`config.mk`:
```
export PLATFORM = asap7
export DESIGN_NAME = vga_timing_controller
export DESIGN_NICKNAME = d
export VERILOG_FILES = /design/src/rtl/vga_timing_controller.sv
export SDC_FILE = /design/constraint.sdc
export NUM_CORES = 1
export LEC_CHECK = 0
export BUFFER_PORTS_ARGS = -buffer_cell BUFx2_ASAP7_75t_R
export CAP_MARGIN = 25
export CORE_MARGIN = 1
export CORE_UTILIZATION = 35
export CORNER = BC
export DETAILED_ROUTE_END_ITERATION = 10
export GPL_TIMING_DRIVEN = 0
export SLEW_MARGIN = 30
export SYNTH_ARGS = -nofsm -noshare
export SYNTH_HDL_FRONTEND = slang
export SYNTH_SLANG_ARGS = --single-unit
```
`constraint.sdc`:
```
# times in ps, capacitances in fF
create_clock -name clk -period 280 [get_ports clk]
set_clock_uncertainty 15 [all_clocks]
set_input_delay 42 -clock clk [delete_from_list [all_inputs] [get_ports clk]]
set_output_delay 42 -clock clk [all_outputs]
set_load 2 [all_outputs]
```
`src/rtl/vga_timing_controller.sv`:
```
// VGA raster sequencer: pixel-tick divider, h/v counters, registered sync/video flags, graceful run/stop.
// Define VGA_FRAME_COUNTER_EN to add the 16-bit completed-frame counter output frame_cnt.
module vga_timing_controller #(
  parameter int H_VISIBLE = 640,
  parameter int H_FRONT   = 16,
  parameter int H_SYNC    = 96,
  parameter int H_BACK    = 48,
  parameter int V_VISIBLE = 480,
  parameter int V_FRONT   = 10,
  parameter int V_SYNC    = 2,
  parameter int V_BACK    = 33,
  parameter int TICK_DIV  = 2
) (
  input  logic        clk,
  input  logic        reset,
  input  logic        en,
  output logic        pix_tick,
  output logic        hsync,
  output logic        vsync,
  output logic        video_on,
  output logic [9:0]  pixel_x,
  output logic [9:0]  pixel_y,
  output logic        frame_start,
  output logic        busy
`ifdef VGA_FRAME_COUNTER_EN
  ,
  output logic [15:0] frame_cnt
`endif
);

  localparam int H_TOTAL = H_VISIBLE + H_FRONT + H_SYNC + H_BACK;
  localparam int V_TOTAL = V_VISIBLE + V_FRONT + V_SYNC + V_BACK;
  localparam int DW      = (TICK_DIV > 1) ? $clog2(TICK_DIV) : 1;

  localparam logic [DW-1:0] DIV_M1   = DW'(TICK_DIV - 1);
  localparam logic [9:0]    HT_M1    = 10'(H_TOTAL - 1);
  localparam logic [9:0]    VT_M1    = 10'(V_TOTAL - 1);
  localparam logic [9:0]    HS_START = 10'(H_VISIBLE + H_FRONT);
  localparam logic [9:0]    HS_END   = 10'(H_VISIBLE + H_FRONT + H_SYNC);
  localparam logic [9:0]    VS_START = 10'(V_VISIBLE + V_FRONT);
  localparam logic [9:0]    VS_END   = 10'(V_VISIBLE + V_FRONT + V_SYNC);
  localparam logic [9:0]    HV       = 10'(H_VISIBLE);
  localparam logic [9:0]    VV       = 10'(V_VISIBLE);

  typedef enum logic [1:0] {IDLE, RUN, DRAIN} state_t;

  state_t        state, state_nx;
  logic [DW-1:0] div, div_nx;
  logic [9:0]    x_nx, y_nx;
  logic          eof, fs_nx, busy_nx, tick_nx, hs_nx, vs_nx, vid_nx;

  // Next-state values are computed here and registered below, so every
  // output flag lines up with the pixel_x/pixel_y it describes.
  always_comb begin
    state_nx = state;
    div_nx   = div;
    x_nx     = pixel_x;
    y_nx     = pixel_y;
    fs_nx    = 1'b0;
    eof      = 1'b0;
    case (state)
      IDLE: begin
        if (en) begin
          state_nx = RUN;
          fs_nx    = 1'b1;
        end
      end
      RUN, DRAIN: begin
        eof    = pix_tick && (pixel_x == HT_M1) && (pixel_y == VT_M1);
        div_nx = (div == DIV_M1) ? '0 : div + 1'b1;
        if (pix_tick) begin
          if (pixel_x == HT_M1) begin
            x_nx = '0;
            y_nx = (pixel_y == VT_M1) ? '0 : pixel_y + 10'd1;
          end else begin
            x_nx = pixel_x + 10'd1;
          end
        end
        // A run request at the final tick of a drain keeps the raster going seamlessly.
        if (eof && (state == DRAIN) && !en) begin
          state_nx = IDLE;
          div_nx   = '0;
          x_nx     = '0;
          y_nx     = '0;
        end else begin
          state_nx = en ? RUN : DRAIN;
          fs_nx    = eof;
        end
      end
      default: state_nx = IDLE;
    endcase
    busy_nx = (state_nx != IDLE);
    tick_nx = busy_nx && (div_nx == DIV_M1);
    hs_nx   = !(busy_nx && (x_nx >= HS_START) && (x_nx < HS_END));
    vs_nx   = !(busy_nx && (y_nx >= VS_START) && (y_nx < VS_END));
    vid_nx  = busy_nx && (x_nx < HV) && (y_nx < VV);
  end

  always_ff @(posedge clk or posedge reset) begin
    if (reset) begin
      state       <= IDLE;
      div         <= '0;
      pixel_x     <= '0;
      pixel_y     <= '0;
      pix_tick    <= 1'b0;
      hsync       <= 1'b1;
      vsync       <= 1'b1;
      video_on    <= 1'b0;
      frame_start <= 1'b0;
      busy        <= 1'b0;
    end else begin
      state       <= state_nx;
      div         <= div_nx;
      pixel_x     <= x_nx;
      pixel_y     <= y_nx;
      pix_tick    <= tick_nx;
      hsync       <= hs_nx;
      vsync       <= vs_nx;
      video_on    <= vid_nx;
      frame_start <= fs_nx;
      busy        <= busy_nx;
    end
  end

`ifdef VGA_FRAME_COUNTER_EN
  // Counts every completed frame, including the last one of a drain.
  always_ff @(posedge clk or posedge reset) begin
    if (reset) frame_cnt <= '0;
    else       frame_cnt <= frame_cnt + {15'd0, eof};
  end
`endif

endmodule

```
## Word level (Yosys, flattened, before mapping)

Index checks and enable logic that the tools add are counted.

- Add/subtract/negate cells: 3
- Order comparisons: 6
- Equality and inequality tests: 4
- Muxes and demuxes: 19
- Reductions and logical operators: 17

Operators with widths:

| cell | number |
|---|---|
| $mux 10 | 9 |
| $add 10x1->10 const B | 2 |
| $eq 10x10->1 const B | 2 |
| $lt 10x10->1 const B | 2 |
| $lt 10x9->1 const B | 2 |
| $logic_and 1x1->1 | 11 |
| $ge 10x10->1 const B | 1 |
| $ge 10x9->1 const B | 1 |
| $mux 2 | 3 |
| $mux 1 | 5 |
| $pmux 2 s2 | 1 |
| $logic_not 1->1 | 3 |
| $eq 2x1->1 const B | 1 |
| $eq 2x2->1 const B | 1 |
| $logic_not 2->1 | 1 |
| $pmux 1 s2 | 1 |
| $reduce_bool 2->1 | 1 |
| $reduce_or 2->1 | 1 |
| $add 1x1->1 const B | 1 |

- Register bits: 29

## Depth between registers and ports, before layout

Gate-level depths: netlist of the first run.

- Depth in word-level cells: 11
- Mapped depth: 8
- Depth with buffers taken out: 7

## Worst setup path after synthesis of the first run

Ideal clock, no wire load.

- Path type: register to register
- Start point: register pixel_x[4]
- End point: register vsync
- Library setup time: 6.1 ps
- Data arrival time: 243.5 ps
- Setup slack: 15.4 ps
- Stages on the path, launching flop included: 8
- Period minus slack after synthesis: 264.6 ps
- Cell sequence: DFFASRHQNx1 OR5x1 OR3x1 BUFx6f OR4x1 XNOR2x1 OR5x1 OR4x2

- Longest elaborated chain between the ends: 11

Ends and longest elaborated chain:

| item | RTL line | text |
|---|---|---|
| start, declared | 21 | `output logic [9:0] pixel_x,` |
| start signal, assigned | 114 | `pixel_x <= x_nx;` |
| $eq 10x10->1 (*) | 69, 72 |  |
| $logic_and 1x1->1 (2 in a row) | 69 | `eof = pix_tick && (pixel_x == HT_M1) && (pixel_y == VT_M1);` |
| $logic_and 1x1->1 (2 in a row) | 80 | `if (eof && (state == DRAIN) && !en) begin` |
| $mux 10 or $mux 2 (tied branches) | 80 |  |
| $mux 10 or $pmux 2 s2 (tied branches) | 61 | `case (state)` |
| $ge 10x9->1 or $reduce_bool 2->1 (tied branches) | 95, 92 |  |
| $logic_and 1x1->1 | 95 | `vs_nx = !(busy_nx && (y_nx >= VS_START) && (y_nx < VS_END));` |
| $logic_and 1x1->1 (*) | 95 |  |
| $logic_not 1->1 (*) | 95 |  |
| net vs_nx | 50 | `logic eof, fs_nx, busy_nx, tick_nx, hs_nx, vs_nx, vid_nx;` |
| end signal, assigned | 118 | `vsync <= vs_nx;` |
| end, declared | 19 | `output logic vsync,` |

The timed path passes the listed nets; every way through them passes the cells marked *.

## Worst setup path after layout of the first run

- Start point: register pixel_x[0]
- End point: register vsync

Same word-level chain as after synthesis.

==> flow_summary.ini, run 1 <==
[final_layout]
nets = 224
final_cell_mix = INVx1 (36), BUFx2 (35), DFFASRHQNx1 (29), TIEHIx1 (29), XNOR2x2 (12)
layout_commonest_cell = INVx1
final_util_pct = 45.5
n_antenna_cell = 0
drive_gt1_share_pct = 31.2
syn_to_final_growth_pct = 25.9

[worst_setup_path]
endpoint = vsync
path_buf_inv = 1
path_max_fanout = 8
required_ps = 296
crit_start = pixel_x[0]
cpMostUsedCell = OR5x1
cp_top_family = simple AND/OR/NAND/NOR gates
path_cells = OR5x1, OR3x1, BUFx6f, OR4x1, XNOR2x1, OR5x1, OR4x2
cp.depth = 7
crit_slowest_cell = DFFASRHQNx1
reg2reg_slack_ps = 6
worstSetupPathType = flip-flop to flip-flop
timing.rr.end = vsync
critPathLaunchType = flip-flop
reg2regPathDepth = 7
end_kind = flip-flop
cpPeakStageDelay_ps = 52
r2r_start = pixel_x[0]
arrival_ps = 290

[synth]
synthDistinctLibCells = 29
postSynthAreaPerCell_um2 = 0.145
async_flop_share_pct = 100
synth-simple-area-share_pct = 25.4
synth_xor_area_share_pct = 10.1
ys_ff_latch = 29
synth_cells = 155
synth_flop_cell = DFFASRHQNx1
synth_fa_ha_area_share_pct = 0
synth_compound_area_share_pct = 7.28
ys_seq_area_share_pct = 49.0
yosys_warnings = 1
syn_area_um2 = 22.4
synth_comb_area_leader = simple AND/OR/NAND/NOR gates

[global_route]
track_usage_pct = 4.94
grt_pass1_vias = 1438
globalRoute.totalOverflow = 0
grt_max_degree = 30
grt_pass1_wl_um = 628

[power_and_ir_drop]
design_power_total_w = 0.000375
p_leak_nw = 14.1
ir_drop_v = 0.00257
power.density_nw_per_um2 = 13300

[floorplanning]
io_pins = 29
core_area_um2 = 62.2
fp.dieArea_um2 = 100
start_util_pct = 36.1
die_y_um = 10.0
die_x_um = 10.0
fp-row-count = 29

[detailed_routing]
drcViolationCount = 0
via_per_inst = 5.51
drt-total-wl_um = 402
first_pass_iters = 2
routedWlPerCell_um = 1.44
drt_iter0_drc = 49
antenna_left = 0
via_count = 1538

[clocking]
clk_path_buf_depth = 2
clk_pin_slew_ps = 20
numCtsBuffers = 5
cts_tree = done
clock-root-buffer = BUFx2
clk-insertion-delay-late_ps = 36
cts_max_level = 2
cts_sinks = 29
ctsResizeCount = 0

[timing]
tightest_slew_ps = 181
period_minus_slack_ps = 274
hold_violations = 0
slew_viol_final = 0
rsz0062_at_grt = no
slew_headroom_pct = 43.3
finalCritPeriodShare_pct = 97.9
fin_ws_ps = 5.82
fin_tns_setup_ps = 0
fmax_mhz = 3650
setup_viol = 0

[min_path]
hold_class = input pin to flip-flop

[place]
pre_cts_ws_ps = 5.30
gp_congestion = 0.522
post-dp-hpwl_um = 307
port_buffers = 28

[status]
status = complete, no violations

[flow_run]
maxCapViolations = 0
-- tightest hold or removal path, stage by stage --
cell    delay, ps
BUFx2          10
BUFx2          14
NOR2x1          8
-- Yosys cell counts, types with 2 or more instances --
master / number / share of area (%)
NAND3x1: 2 / 1.4
OR5x1: 7 / 3.6
OR3x1: 8 / 3.1
AO21x1: 10 / 3.9
NAND2x1: 6 / 2.3
DFFASRHQNx1: 29 / 49
NOR2x1: 6 / 2.3
AND3x1: 4 / 1.6
XNOR2x2: 12 / 8.6
OR4x1: 3 / 1.4
AND2x2: 6 / 2.3
INVx1: 36 / 7.0
AND4x1: 4 / 1.8
NOR3x1: 2 / 1.4
OA21x2: 2 / 0.91
OR2x2: 5 / 1.9
-- per-layer routing --
layer / part of all wire, % / track usage [%] / wire [um]
M2: 41 / 10.6 / 166
M3: 47 / 9.59 / 189
M4: 7.7 / 2.14 / 31
M5: 3.7 / 1.89 / 15
M6: 0 / 0 / 0
M7: 0 / 0 / 0
-- sequential cells by signal (all words and copies together) (netlist names) --
register,count
busy,1
div,1
frame_start,1
hsync,1
pix_tick,1
pixel_x,10
pixel_y,10
state,2
video_on,1
vsync,1
-- cells by family after synthesis --
group	Yosys count
xor+xnor	14
compound gates	16
other cells	1
simple gates	57
flops	29
buf+inv	38
-- timing repair --
action | in CTS | in global routing
hold buffers | 1 | 0
setup endpoints to repair | 0 | 1
hold endpoints to repair | 1 | 0
setup buffers | 0 | 2
-- report_power, final --
part | internal, W | total (W) | switching (W)
clock | 0.0000445 | 0.0000953 | 0.0000508
sequential | 0.000142 | 0.000166 | 0.0000233
combinational | 0.0000609 | 0.000114 | 0.0000535
-- area by class of cell --
cell class,count,area (um2)
fillers,371,33.9
tie cells,29,1.27
flip-flops and latches,29,11.0
inverters,36,1.57
plain buffers,2,0.233
multi-input cells,87,9.59
well taps,58,1.69
repair buffers,31,2.29
clock buffers,7,0.612
-- worst min-delay path by stage --
stage	start	endpoint	slack [ps]	depth (start not counted)
floorplan	en	state[1]	23	1
detailed placement	pixel_y[4]	pixel_y[4]	33	1
CTS	en	state[1]	9	3
global placement	pixel_y[4]	pixel_y[4]	33	1
finish	en	state[1]	10	3
global route	en	state[1]	8	3
-- metrics by stage --
| step | area (um2) | std cells | hold slack [ps] |
|---|---|---|---|
| after floorplan | 23.7 | 183 | 22.7 |
| after global placement | 27.4 | 269 | 33.3 |
| after detailed placement | 27.4 | 269 | 33.2 |
| after CTS | 28.1 | 277 | 9.29 |
| after global routing | 28.3 | 279 | 8.03 |
| final | 28.3 | 279 | 9.88 |
Power figures use the tool's default switching activity.
==> run 2: changes to the inputs <==
--- a/config.mk
+++ b/config.mk
@@ -8,10 +8,11 @@
 export BUFFER_PORTS_ARGS = -buffer_cell BUFx2_ASAP7_75t_R
 export CAP_MARGIN = 25
 export CORE_MARGIN = 1
-export CORE_UTILIZATION = 35
+export CORE_UTILIZATION = 56
 export CORNER = BC
 export DETAILED_ROUTE_END_ITERATION = 10
 export GPL_TIMING_DRIVEN = 0
+export PLACE_DENSITY = 0.81
 export SLEW_MARGIN = 30
 export SYNTH_ARGS = -nofsm -noshare
 export SYNTH_HDL_FRONTEND = slang
==> flow_summary.ini, run 2 (same netlist as run 1, synthesis figures left out) <==
[status]
status = complete, no violations

[detailed_routing]
drcViolationCount = 0
via_per_inst = 5.89
via_count = 1572
drt-total-wl_um = 389
routedWlPerCell_um = 1.46
drt_iter0_drc = 19
first_pass_iters = 2
antenna_left = 0

[flow_run]
maxCapViolations = 0

[global_route]
grt_max_degree = 30
globalRoute.totalOverflow = 0
track_usage_pct = 7.67
grt_pass1_wl_um = 657
grt_pass1_vias = 1498

[timing]
slew_headroom_pct = 43.6
slew_viol_final = 0
rsz0062_at_grt = no
fin_tns_setup_ps = 0
period_minus_slack_ps = 274
hold_violations = 0
finalCritPeriodShare_pct = 97.7
tightest_slew_ps = 181
fmax_mhz = 3660
setup_viol = 0

[worst_setup_path]
cp_top_family = simple AND/OR/NAND/NOR gates
cpMostUsedCell = OR5x1
arrival_ps = 291
path_cells = OR5x1, OR3x1, BUFx6f, OR4x1, XNOR2x1, OR5x1, OR4x2
required_ps = 298
critPathLaunchType = flip-flop
path_buf_inv = 1
worstSetupPathType = flip-flop to flip-flop
crit_slowest_cell = DFFASRHQNx1
end_kind = flip-flop
cpPeakStageDelay_ps = 52
path_max_fanout = 8

[clocking]
clk-insertion-delay-late_ps = 37
clk_pin_slew_ps = 21
cts_max_level = 2
cts_sinks = 29
cts_tree = done
numCtsBuffers = 5
clk_path_buf_depth = 2
ctsResizeCount = 0
clock-root-buffer = BUFx2

[floorplanning]
core_area_um2 = 38.9
io_pins = 29
fp.dieArea_um2 = 69.4
die_x_um = 8.33
die_y_um = 8.33
fp-row-count = 23
start_util_pct = 57.7

[power_and_ir_drop]
combPwrFrac_pct = 27.7
p_clk_share_pct = 32.3
p_int_w = 0.000283
power_switching_share_pct = 31.8
p_seq_share_pct = 39.9
power.density_nw_per_um2 = 14700
p_sw_w = 0.000132
p_leak_nw = 14.3
ir_drop_v = 0.00634

[place]
placed_area_um2 = 27.0
gp_congestion = 0.503
port_buffers = 28
place_inst = 257
post-dp-hpwl_um = 306

[final_layout]
nets = 223
n_antenna_cell = 0
reg.largest.list = pixel_x: 10 flops, pixel_y: 10 flops, state: 2 flops
drive_gt1_share_pct = 31.2
syn_to_final_growth_pct = 25.5
layout_commonest_cell = INVx1
final-instance-count-excl-fill = 267
final_cell_mix = INVx1 (36), BUFx2 (34), DFFASRHQNx1 (29), TIEHIx1 (29), XNOR2x2 (12)
stdcell_area_um2 = 28.2
nFillCells = 189

[min_path]
hold_class = input pin to flip-flop
run 2: cell count changes in the layout (fill, tap and decap cells not counted):
cell / change
BUFx3: -1
BUFx8: +1
BUFx12: +1
BUFx2: -1
run 2: layer usage:
layer,vias up,track usage [%],wire length (um)
M1,601,-,-
M2,852,15.4,130
M3,94,15.5,194
M4,25,3.51,42
M5,0,3.37,22
M6,0,0,0
M7,-,0,0
run 2: what timing repair did:
| action | in CTS | in global routing |
|---|---|---|
| setup buffers | 0 | 1 |
| hold buffers | 1 | 0 |
| hold endpoints to repair | 1 | 0 |
| setup endpoints to repair | 0 | 1 |
run 2: power groups by stage:
| stage | registers [W] | clock network, W | logic (W) |
|---|---|---|---|
| after detailed placement | 0.000170 | 0 | 0.000111 |
| after floorplan | 0.000166 | 0 | 0.0000844 |
| after CTS | 0.000166 | 0.000135 | 0.000111 |
| after global routing | 0.000168 | 0.000141 | 0.000120 |
| after global placement | 0.000169 | 0 | 0.000109 |
| final | 0.000166 | 0.000134 | 0.000115 |
run 2: path summary, 6_finish.rpt:
path	cells after the start	slack, ps	from	to
worst max-delay path	7	6	pixel_x[0]	vsync
worst min-delay path	3	10	en	state[1]
worst max register to register	7	6	pixel_x[0]	vsync
worst min register to register	1	34	pixel_y[4]	pixel_y[4]
max in group asynchronous	2	154	reset	vsync
min in group asynchronous	2	34	reset	pixel_x[0]
run 2: area by class of cell:
type | count | area [um2] | share of cell area, %
inverter | 36 | 1.57 | 5.59
tap | 46 | 1.34 | 4.76
buffer | 2 | 0.233 | 0.829
timing repair buffer | 30 | 2.20 | 7.82
clock buffer | 8 | 0.948 | 3.37
tie | 29 | 1.27 | 4.51
sequential | 29 | 11.0 | 39.0
multi-input combinational | 87 | 9.59 | 34.1
run 2: worst register-to-register path, stage delays in order, from the launching register on:
cell and delay (ps):
DFFASRHQNx1 52, OR5x1 42, OR3x1 26, BUFx6f 16, OR4x1 29, XNOR2x1 19
OR5x1 37, OR4x2 32
run 2: through the flow:
step | hold WS (ps) | setup WS [ps] | power, W | util [%]
global placement | 32.6 | 6.59 | 0.000278 | 69.5
CTS | 8.78 | 2.13 | 0.000413 | 72.2
floorplan | 22.7 | 15.4 | 0.000250 | -
detailed placement | 33.2 | 5.60 | 0.000281 | 69.5
global route | 6.66 | 2.42 | 0.000428 | 72.4
finish | 10.4 | 6.47 | 0.000415 | 72.4
==> run 3: changes to the inputs <==
--- a/config.mk
+++ b/config.mk
@@ -8,11 +8,11 @@
 export BUFFER_PORTS_ARGS = -buffer_cell BUFx2_ASAP7_75t_R
 export CAP_MARGIN = 25
 export CORE_MARGIN = 1
-export CORE_UTILIZATION = 56
+export CORE_UTILIZATION = 50
 export CORNER = BC
 export DETAILED_ROUTE_END_ITERATION = 10
 export GPL_TIMING_DRIVEN = 0
-export PLACE_DENSITY = 0.81
+export PLACE_DENSITY = 0.73
 export SLEW_MARGIN = 30
 export SYNTH_ARGS = -nofsm -noshare
 export SYNTH_HDL_FRONTEND = slang
==> flow_summary.ini, run 3 (same netlist as run 1, synthesis figures left out) <==
[place]
placed_area_um2 = 27.1
pre_cts_ws_ps = 6.92
post-dp-hpwl_um = 315
gp_congestion = 0.517
port_buffers = 28

[final_layout]
final_cell_mix = INVx1 (36), BUFx2 (35), DFFASRHQNx1 (29), TIEHIx1 (29), XNOR2x2 (12)
reg.largest.list = pixel_x: 10 flops, pixel_y: 10 flops, state: 2 flops
syn_to_final_growth_pct = 25.5
layout_commonest_cell = INVx1
drive_gt1_share_pct = 31.2
stdcell_area_um2 = 28.2
n_antenna_cell = 0
final_util_pct = 65.4
nets = 223

[worst_setup_path]
worstSetupPathType = flip-flop to flip-flop
cpMostUsedCell = OR5x1
end_kind = flip-flop
crit_slowest_cell = DFFASRHQNx1
reg2reg_slack_ps = 8
cpPeakStageDelay_ps = 51
critPathLaunchType = flip-flop
path_cells = OR5x1, OR3x1, BUFx6f, OR4x1, XNOR2x1, OR5x1, OR4x2
path_max_fanout = 8
arrival_ps = 289
required_ps = 297
reg2regPathDepth = 7

[floorplanning]
die_y_um = 8.70
io_pins = 29
fp-row-count = 24
fp.dieArea_um2 = 75.7
core_area_um2 = 43.0
die_x_um = 8.70
start_util_pct = 52.1

[global_route]
grt_max_degree = 30
globalRoute.totalOverflow = 0
grt_pass1_wl_um = 650
track_usage_pct = 6.71
grt_pass1_vias = 1502

[timing]
slew_viol_final = 0
tightest_slew_ps = 187
hold_violations = 0
rsz0062_at_grt = no
fin_ws_ps = 7.88
slew_headroom_pct = 41.5
period_minus_slack_ps = 272
fin_tns_setup_ps = 0
setup_viol = 0
finalCritPeriodShare_pct = 97.2
fmax_mhz = 3670

[min_path]
hold_class = input pin to flip-flop
hold-path-cell-count = 3

[detailed_routing]
drt_iter0_drc = 37
drcViolationCount = 0
drt-total-wl_um = 405
first_pass_iters = 3
antenna_left = 0
wl_m4_um = 34
via_per_inst = 5.74
via_count = 1543
routedWlPerCell_um = 1.51
wl_m2_um = 152
dr_wl_m3_um = 201

[clocking]
clk-insertion-delay-late_ps = 36
clk_path_buf_depth = 2
cts_sinks = 29
numCtsBuffers = 5
cts_tree = done
clk_pin_slew_ps = 20
clock-root-buffer = BUFx2
cts_max_level = 2

[power_and_ir_drop]
ir_drop_v = 0.00302
power.density_nw_per_um2 = 14500
p_leak_nw = 14.3

[status]
status = complete, no violations

[flow_run]
maxCapViolations = 0
run 3: cell types whose count changed in the layout (fill, tap and decap cells not counted):
cell and change:
BUFx8 -2, BUFx2 +1, BUFx12 +1
run 3: path summary, 6_finish.rpt:
kind / start / end
setup / recovery: pixel_x[1] / vsync
hold / removal: en / state[1]
setup reg to reg: pixel_x[1] / vsync
hold reg to reg: pixel_y[4] / pixel_y[4]
max in group asynchronous: reset / hsync
min in group asynchronous: reset / busy
run 3: area by class of cell:
cell class                      count  area, um2
Fill cell                         246       14.9
Sequential cell                    29       11.0
Multi-Input combinational cell     87       9.59
Timing Repair Buffer               30       2.20
Inverter                           36       1.57
Tap cell                           48       1.40
Tie cell                           29       1.27
Clock buffer                        8      0.904
Buffer                              2      0.233
run 3: report_power, final:
part,internal (W),total (W),switching (W),leakage (nW)
clock,0.0000764,0.000130,0.0000535,0.718
combinational,0.0000607,0.000114,0.0000537,10.4
sequential,0.000142,0.000165,0.0000228,3.14
run 3: per-layer routing:
| metal | global-route usage, % | up-vias | share of wire (%) |
|---|---|---|---|
| M1 | - | 601 | - |
| M2 | 13.6 | 856 | 38 |
| M3 | 13.6 | 66 | 50 |
| M4 | 2.92 | 20 | 8.4 |
| M5 | 2.66 | 0 | 4.0 |
| M6 | 0 | 0 | 0 |
| M7 | 0 | - | 0 |
run 3: worst max-delay path, delay by kind of cell (launching register included):
| family | cells | cell delay, ps |
|---|---|---|
| simple gates | 5 | 165 |
| flops | 1 | 51 |
| xor+xnor | 1 | 19 |
| buf+inv | 1 | 16 |
run 3: repair_timing:
action	CTS	global route
endpoints found under the setup margin	0	1
hold buffers	1	0
gates resized for setup	0	0
setup buffers	0	1
hold endpoints to repair	1	0
run 3: per-stage QoR:
step           instances  hold slack, ps  total power, W
4_1_cts              268            9.06        0.000410
3_3_place_gp         259            33.2        0.000278
6_report             269            9.95        0.000409
5_1_grt              269            8.30        0.000422
3_5_place_dp         259            33.2        0.000281
2_1_floorplan        183            22.7        0.000250
